[src/rtl/mpu_spi_arbiter.sv]
// Round-robin arbiter sharing one MPU9250 SPI register-access engine between
// three requesters; sequences start/busy, returns read data and done/err pulses.
//
// state     | meaning
// ----------+-----------------------------------------------------------
// IDLE      | engine free; pick next requester from the rr pointer
// ISSUE     | one-cycle mpu_start pulse with latched fields
// WAIT_ACK  | waiting for the engine to raise busy (ACK_TIMEOUT bound)
// WAIT_DONE | engine busy; waiting for it to drop (DONE_TIMEOUT bound)
// RELEASE   | grant dropped, rr pointer advanced past the owner
module mpu_spi_arbiter #(
  parameter int NUM_REQ      = 3,
  parameter int ACK_TIMEOUT  = 16,
  parameter int DONE_TIMEOUT = 4096
) (
  input  logic                   clk,
  input  logic                   reset,
  input  logic [NUM_REQ-1:0]     req,
  input  logic [7*NUM_REQ-1:0]   req_addr,
  input  logic [8*NUM_REQ-1:0]   req_wdata,
  input  logic [NUM_REQ-1:0]     req_rw,
  output logic [NUM_REQ-1:0]     grant,
  output logic [NUM_REQ-1:0]     done,
  output logic [NUM_REQ-1:0]     err,
  output logic [7:0]             rd_data,
  output logic [6:0]             mpu_address,
  output logic [7:0]             mpu_wr_data,
  output logic                   mpu_rd_wr_sel,
  output logic                   mpu_start,
  input  logic                   mpu_busy,
  input  logic [7:0]             mpu_rd_data
);

  localparam logic [15:0] ACK_LIMIT  = 16'(ACK_TIMEOUT);
  localparam logic [15:0] DONE_LIMIT = 16'(DONE_TIMEOUT);

  typedef enum logic [2:0] {
    IDLE,
    ISSUE,
    WAIT_ACK,
    WAIT_DONE,
    RELEASE
  } state_t;

  state_t state_q, state_d;

  logic [15:0]        cnt_q, cnt_d, cnt_inc;
  logic [1:0]         rr_q, rr_d;
  logic [NUM_REQ-1:0] grant_d, done_d, err_d;
  logic [7:0]         rd_data_d;
  logic [6:0]         addr_d;
  logic [7:0]         wdata_d;
  logic               sel_d;
  logic               start_d;

  logic               win_valid;
  logic [1:0]         win_idx;
  logic [6:0]         win_addr;
  logic [7:0]         win_wdata;
  logic               win_rw;
  logic [1:0]         rr_next;

  // First set request at or above the rr pointer, wrapping modulo 3.
  always_comb begin
    win_valid = |req;
    win_idx   = 2'd0;
    case (rr_q)
      2'd1:    win_idx = req[1] ? 2'd1 : (req[2] ? 2'd2 : 2'd0);
      2'd2:    win_idx = req[2] ? 2'd2 : (req[0] ? 2'd0 : 2'd1);
      default: win_idx = req[0] ? 2'd0 : (req[1] ? 2'd1 : 2'd2);
    endcase
  end

  always_comb begin
    win_addr  = req_addr[6:0];
    win_wdata = req_wdata[7:0];
    win_rw    = req_rw[0];
    case (win_idx)
      2'd1: begin
        win_addr  = req_addr[13:7];
        win_wdata = req_wdata[15:8];
        win_rw    = req_rw[1];
      end
      2'd2: begin
        win_addr  = req_addr[20:14];
        win_wdata = req_wdata[23:16];
        win_rw    = req_rw[2];
      end
      default: begin
        win_addr  = req_addr[6:0];
        win_wdata = req_wdata[7:0];
        win_rw    = req_rw[0];
      end
    endcase
  end

  // The grant vector identifies the owner, so the pointer advance is decoded from it.
  always_comb begin
    rr_next = 2'd0;
    if (grant[0]) rr_next = 2'd1;
    else if (grant[1]) rr_next = 2'd2;
  end

  assign cnt_inc = (cnt_q == 16'hFFFF) ? cnt_q : cnt_q + 16'd1;

  always_comb begin
    state_d   = state_q;
    cnt_d     = cnt_q;
    rr_d      = rr_q;
    grant_d   = grant;
    done_d    = '0;
    err_d     = '0;
    rd_data_d = rd_data;
    addr_d    = mpu_address;
    wdata_d   = mpu_wr_data;
    sel_d     = mpu_rd_wr_sel;
    start_d   = 1'b0;
    case (state_q)
      IDLE: begin
        if (!mpu_busy && win_valid) begin
          grant_d = NUM_REQ'(1) << win_idx;
          addr_d  = win_addr;
          wdata_d = win_wdata;
          sel_d   = win_rw;
          start_d = 1'b1;
          cnt_d   = 16'd0;
          state_d = ISSUE;
        end
      end
      ISSUE: begin
        cnt_d   = cnt_inc;
        state_d = WAIT_ACK;
      end
      WAIT_ACK: begin
        if (mpu_busy) begin
          cnt_d   = 16'd0;
          state_d = WAIT_DONE;
        end else if (cnt_q >= ACK_LIMIT) begin
          err_d   = grant;
          done_d  = grant;
          state_d = RELEASE;
        end else begin
          cnt_d = cnt_inc;
        end
      end
      WAIT_DONE: begin
        if (!mpu_busy) begin
          done_d = grant;
          if (mpu_rd_wr_sel) rd_data_d = mpu_rd_data;
          state_d = RELEASE;
        end else if (cnt_q >= DONE_LIMIT) begin
          err_d   = grant;
          done_d  = grant;
          state_d = RELEASE;
        end else begin
          cnt_d = cnt_inc;
        end
      end
      RELEASE: begin
        grant_d = '0;
        rr_d    = rr_next;
        state_d = IDLE;
      end
      default: state_d = IDLE;
    endcase
  end

  always_ff @(posedge clk) begin
    if (reset) begin
      state_q       <= IDLE;
      cnt_q         <= 16'd0;
      rr_q          <= 2'd0;
      grant         <= '0;
      done          <= '0;
      err           <= '0;
      rd_data       <= 8'd0;
      mpu_address   <= 7'd0;
      mpu_wr_data   <= 8'd0;
      mpu_rd_wr_sel <= 1'b1;
      mpu_start     <= 1'b0;
    end else begin
      state_q       <= state_d;
      cnt_q         <= cnt_d;
      rr_q          <= rr_d;
      grant         <= grant_d;
      done          <= done_d;
      err           <= err_d;
      rd_data       <= rd_data_d;
      mpu_address   <= addr_d;
      mpu_wr_data   <= wdata_d;
      mpu_rd_wr_sel <= sel_d;
      mpu_start     <= start_d;
    end
  end

endmodule

[config.mk]
export PLATFORM = ihp-sg13g2
export DESIGN_NAME = mpu_spi_arbiter
export DESIGN_NICKNAME = d
export VERILOG_FILES = /design/src/rtl/mpu_spi_arbiter.sv
export SDC_FILE = /design/constraint.sdc
export NUM_CORES = 1
export LEC_CHECK = 0
export ABC_CLOCK_PERIOD_IN_PS = 1500
export BUFFER_PORTS_ARGS = -buffer_cell sg13g2_buf_2
export CORE_MARGIN = 25
export CORE_UTILIZATION = 45
export DETAILED_ROUTE_END_ITERATION = 10
export PLACE_DENSITY = 0.71
export SYNTH_ARGS = -nofsm -noshare
export SYNTH_HDL_FRONTEND = slang
export SYNTH_SLANG_ARGS = --single-unit
[constraint.sdc]
create_clock -name clk -period 1.5 [get_ports clk]
set_input_delay 0.3 -clock clk [delete_from_list [all_inputs] [get_ports clk]]
set_output_delay 0.3 -clock clk [all_outputs]
set_load 0.02 [all_outputs]
==> run summary <==
The run finished with clean final reports. Setup violations remaining at the end of the flow were counted as 0. The count of nets after finishing is 604, and the gate count of the mapped netlist is 362. TritonCTS built the clock tree.

The tools report the initial antenna violation count as 0. Routability-driven placement finished with a final weighted congestion of 0.556. STA classifies the critical path startpoint as a flip-flop. The tools report the effective utilization at floorplan as 46.3%. Overflow left after global routing: 0. The logs give 9 for the pin count of the biggest net entering global routing and 0.348 uW for the leakage power. The number of top-level design ports came out at 96. The via density per instance is 5.88. The iteration count of the initial detailed-routing pass is 4, and the first-pass GRT wire length is 20.1 mm.

The layout overhead on the synthesized area came out at 26.4%. Leaving out fill and tap cells, the most frequent cell in the layout is buf_2. For the number of max-slew violations in the final report, the log shows 0.

After filler insertion, the fill cell instance count of the layout stands at 672. Setup repair after global routing left no endpoint under its margin. The source-to-sink clock delay at the later pin of the worst-skew pair was 230 ps. The worst path needs 1390 ps of the cycle, external delays included.

In this run the remaining antenna-violating nets after routing total 0. The maximum clock frequency came out at 719 MHz. The number of synthesized register bits was 55; the delay contributed by the slowest stage of the critical path was 280 ps. The number of levels the H-tree was split into came out at 3.

Number of design rule violations left after detail routing: 0. The tools report the endpoint class of the critical path as a flip-flop. For the worst setup path, the data required time is 1590 ps. Of all nets on the critical path, the largest fanout is 5. The hold slack is 231 ps.

Summing over every cut layer, the via total after detailed routing is 3,181. After floorplanning, the core was divided into 29 placement rows. Slowest cell on the critical path: or4_1. The tools report the area of the core as 0.0122 mm^2.

Sequential cells were found to cover 47.6% of the synthesized design area. Buffers inserted to repair hold after CTS numbered 0. Synthesis instantiated 34 different standard cells from the library. Before CTS, the worst setup slack after placement is 17.4 ps.

The clock root buffer was buf_4. After routing, the total negative slack on setup checks comes to 0 ps. Number of cells traversed by the worst hold path: 3. The worst hold path belongs to the class in -> reg. The transition time at the pin with the least slew margin is 342 ps.

The number of max-fanout violations in the final report was 0. The headroom to the max-slew limit came out at 86.4%. In this run, the number of DRC markers left after iteration 0 of detailed routing was 252. The logs give 9 for the number of buffers inserted during clock tree synthesis and 0 for the final count of hold timing violations. The number of buffer cells added on primary ports was 95. Power spread over the standard cell area amounts to 425 mW/mm^2. The number of antenna diodes in the final layout is 0. For this floorplan the total number of well-tap instances is 0.

The run gives 541 as the filler-free cell count of the finished design. The endpoint arrival time on the critical path is 1480 ps. The total instance count after detailed placement is 526, and the number of global-route vias before repair is 3,138. Measured along the x axis, the die boundary spans 162 um. Once detailed placement completed, the half-perimeter wirelength came to 10.6 mm. The synthesis warning total came out at 1. For the worst flop-to-flop path, the logic depth is 6. The most common flop cell mapped by yosys was dfrbpq_1.

The tools report the worst voltage drop across the vdd grid as 5190 uV. Each instance of the synthesized netlist takes up on average 15.6 um^2. The part of the cycle the worst path needs was 92.7%. The category of the critical setup timing path is reg -> reg.

The clock tree skew after final layout came out at 7.72 ps. The clock net in this run drives a total of 55 sinks. The floorplan step set the die height to 162 um.

For the mapped cell area, the log shows 0.00566 mm^2. In the final layout, the share of cells above drive strength 1 is 23.3%. The global router's overall resource usage was 6.67%.

The total wirelength of the detailed-routed design came out at 12.9 mm. The library cells used most frequently in the layout, excluding fill and tap cells, are 101 x buf_2, 55 x dfrbpq_1, 55 x tiehi. The slack of the critical path was 110 ps.

For the number of violations of the max-capacitance limit, the log shows 0. After clock tree synthesis, the clock-pin slew on the worst setup and hold paths is 50 ps. Walking the worst path, the cells encountered are buf_1, nand4_1, or4_1, nor2_2, nand4_1, a221oi_1. Dividing the detail-routed wire length by the instance count gives 23.9 um. The library cell appearing most often on the critical path is nand4_1. The floorplan step defined a die boundary enclosing 0.0263 mm^2. The clock passes through at most 2 buffers.
[path summary, 6_finish.rpt]
kind / slack (ps) / to / start
max: 110 / cnt_q[15] / cnt_q[7]
max reg2reg: 110 / cnt_q[15] / cnt_q[7]
min: 230 / rd_data[3] / mpu_rd_data[3]
min reg2reg: 310 / rd_data[0] / rd_data[0]
[kinds of logic (layout without fill, tap and decap cells)]
group	after synthesis	in the layout	synth area share (%)
simple gates	117	117	19.6
compound gates	123	123	23.3
other cells	1	55	0.128
buf+inv	66	191	9.37
flops	55	55	47.6
[worst max-delay path: cells and delay by family (launching register included)]
family                 cells  cell delay, ps
AND/OR/NAND/NOR            4             720
flip-flops                 1             220
AO/OA/AOI/OAI              1             180
buffers and inverters      1             130
[registers in the layout, summed over array words and instances, names as in the netlist]
signal         count
mpu_rd_wr_sel      1
rd_data            8
grant              3
done               3
mpu_wr_data        8
cnt_q             16
state_q            3
mpu_address        7
rr_q               2
err                3
mpu_start          1
[synthesized netlist by cell type (2+ instances only)]
library cell / instances / share of area (%)
a22oi_1: 4 / 0.77
nand4_1: 13 / 2.5
dfrbpq_1: 55 / 48
nor2_2: 2 / 0.38
a21o_1: 4 / 0.90
nand3_1: 12 / 1.9
or3_1: 2 / 0.45
buf_2: 4 / 0.64
nor2b_1: 2 / 0.32
buf_8: 2 / 0.83
nor4_1: 4 / 0.77
buf_16: 2 / 1.6
a221oi_1: 32 / 8.2
nor3_2: 2 / 0.58
nor3_1: 5 / 0.80
and2_1: 11 / 1.8
and4_1: 3 / 0.77
o21ai_1: 34 / 5.5
or2_1: 3 / 0.48
nand2b_1: 9 / 1.4
buf_1: 16 / 2.1
a21oi_1: 48 / 7.7
nor2_1: 9 / 1.2
nor4_2: 3 / 1.2
inv_1: 40 / 3.8
nand2_1: 33 / 4.2
[cell type report]
class                      count  area, um^2  area share [%]
clock buffer                   9         131            1.83
clock inverter                 1        5.44          0.0761
inverter                      41         225            3.15
multi-input combinational    240        2450            34.2
sequential                    55        2690            37.7
tie                           55         399            5.58
timing repair buffer         140        1250            17.5
[report_power, final]
part           internal, uW  switching [uW]
clock                   224             301
combinational           165             251
sequential             2060            33.4
[routing by layer]
layer	GRT usage, %	vias up	wire (um)
Metal5	0	-	0
Metal4	0.0692	0	550
Metal3	10.3	98	5660
Metal2	17.1	1439	6700
Metal1	-	1644	-
[metrics by stage]
stage | util (%) | instance area (um^2) | total power (uW)
floorplan | - | 6050 | 2380
global placement | 56.9 | 6940 | 2530
CTS | 58.0 | 7080 | 3060
detailed placement | 56.9 | 6940 | 2540
global route | 58.6 | 7150 | 3160
finish | 58.6 | 7150 | 3040
[what timing repair did]
item | 4_1_cts | 5_1_grt
pin swaps | 1 | 3
endpoints found under the setup margin | 1 | 9
endpoints found under the hold margin | 0 | 0
setup buffers | 0 | 5
resized for setup | 0 | 4
Power figures use the tool's default switching activity.
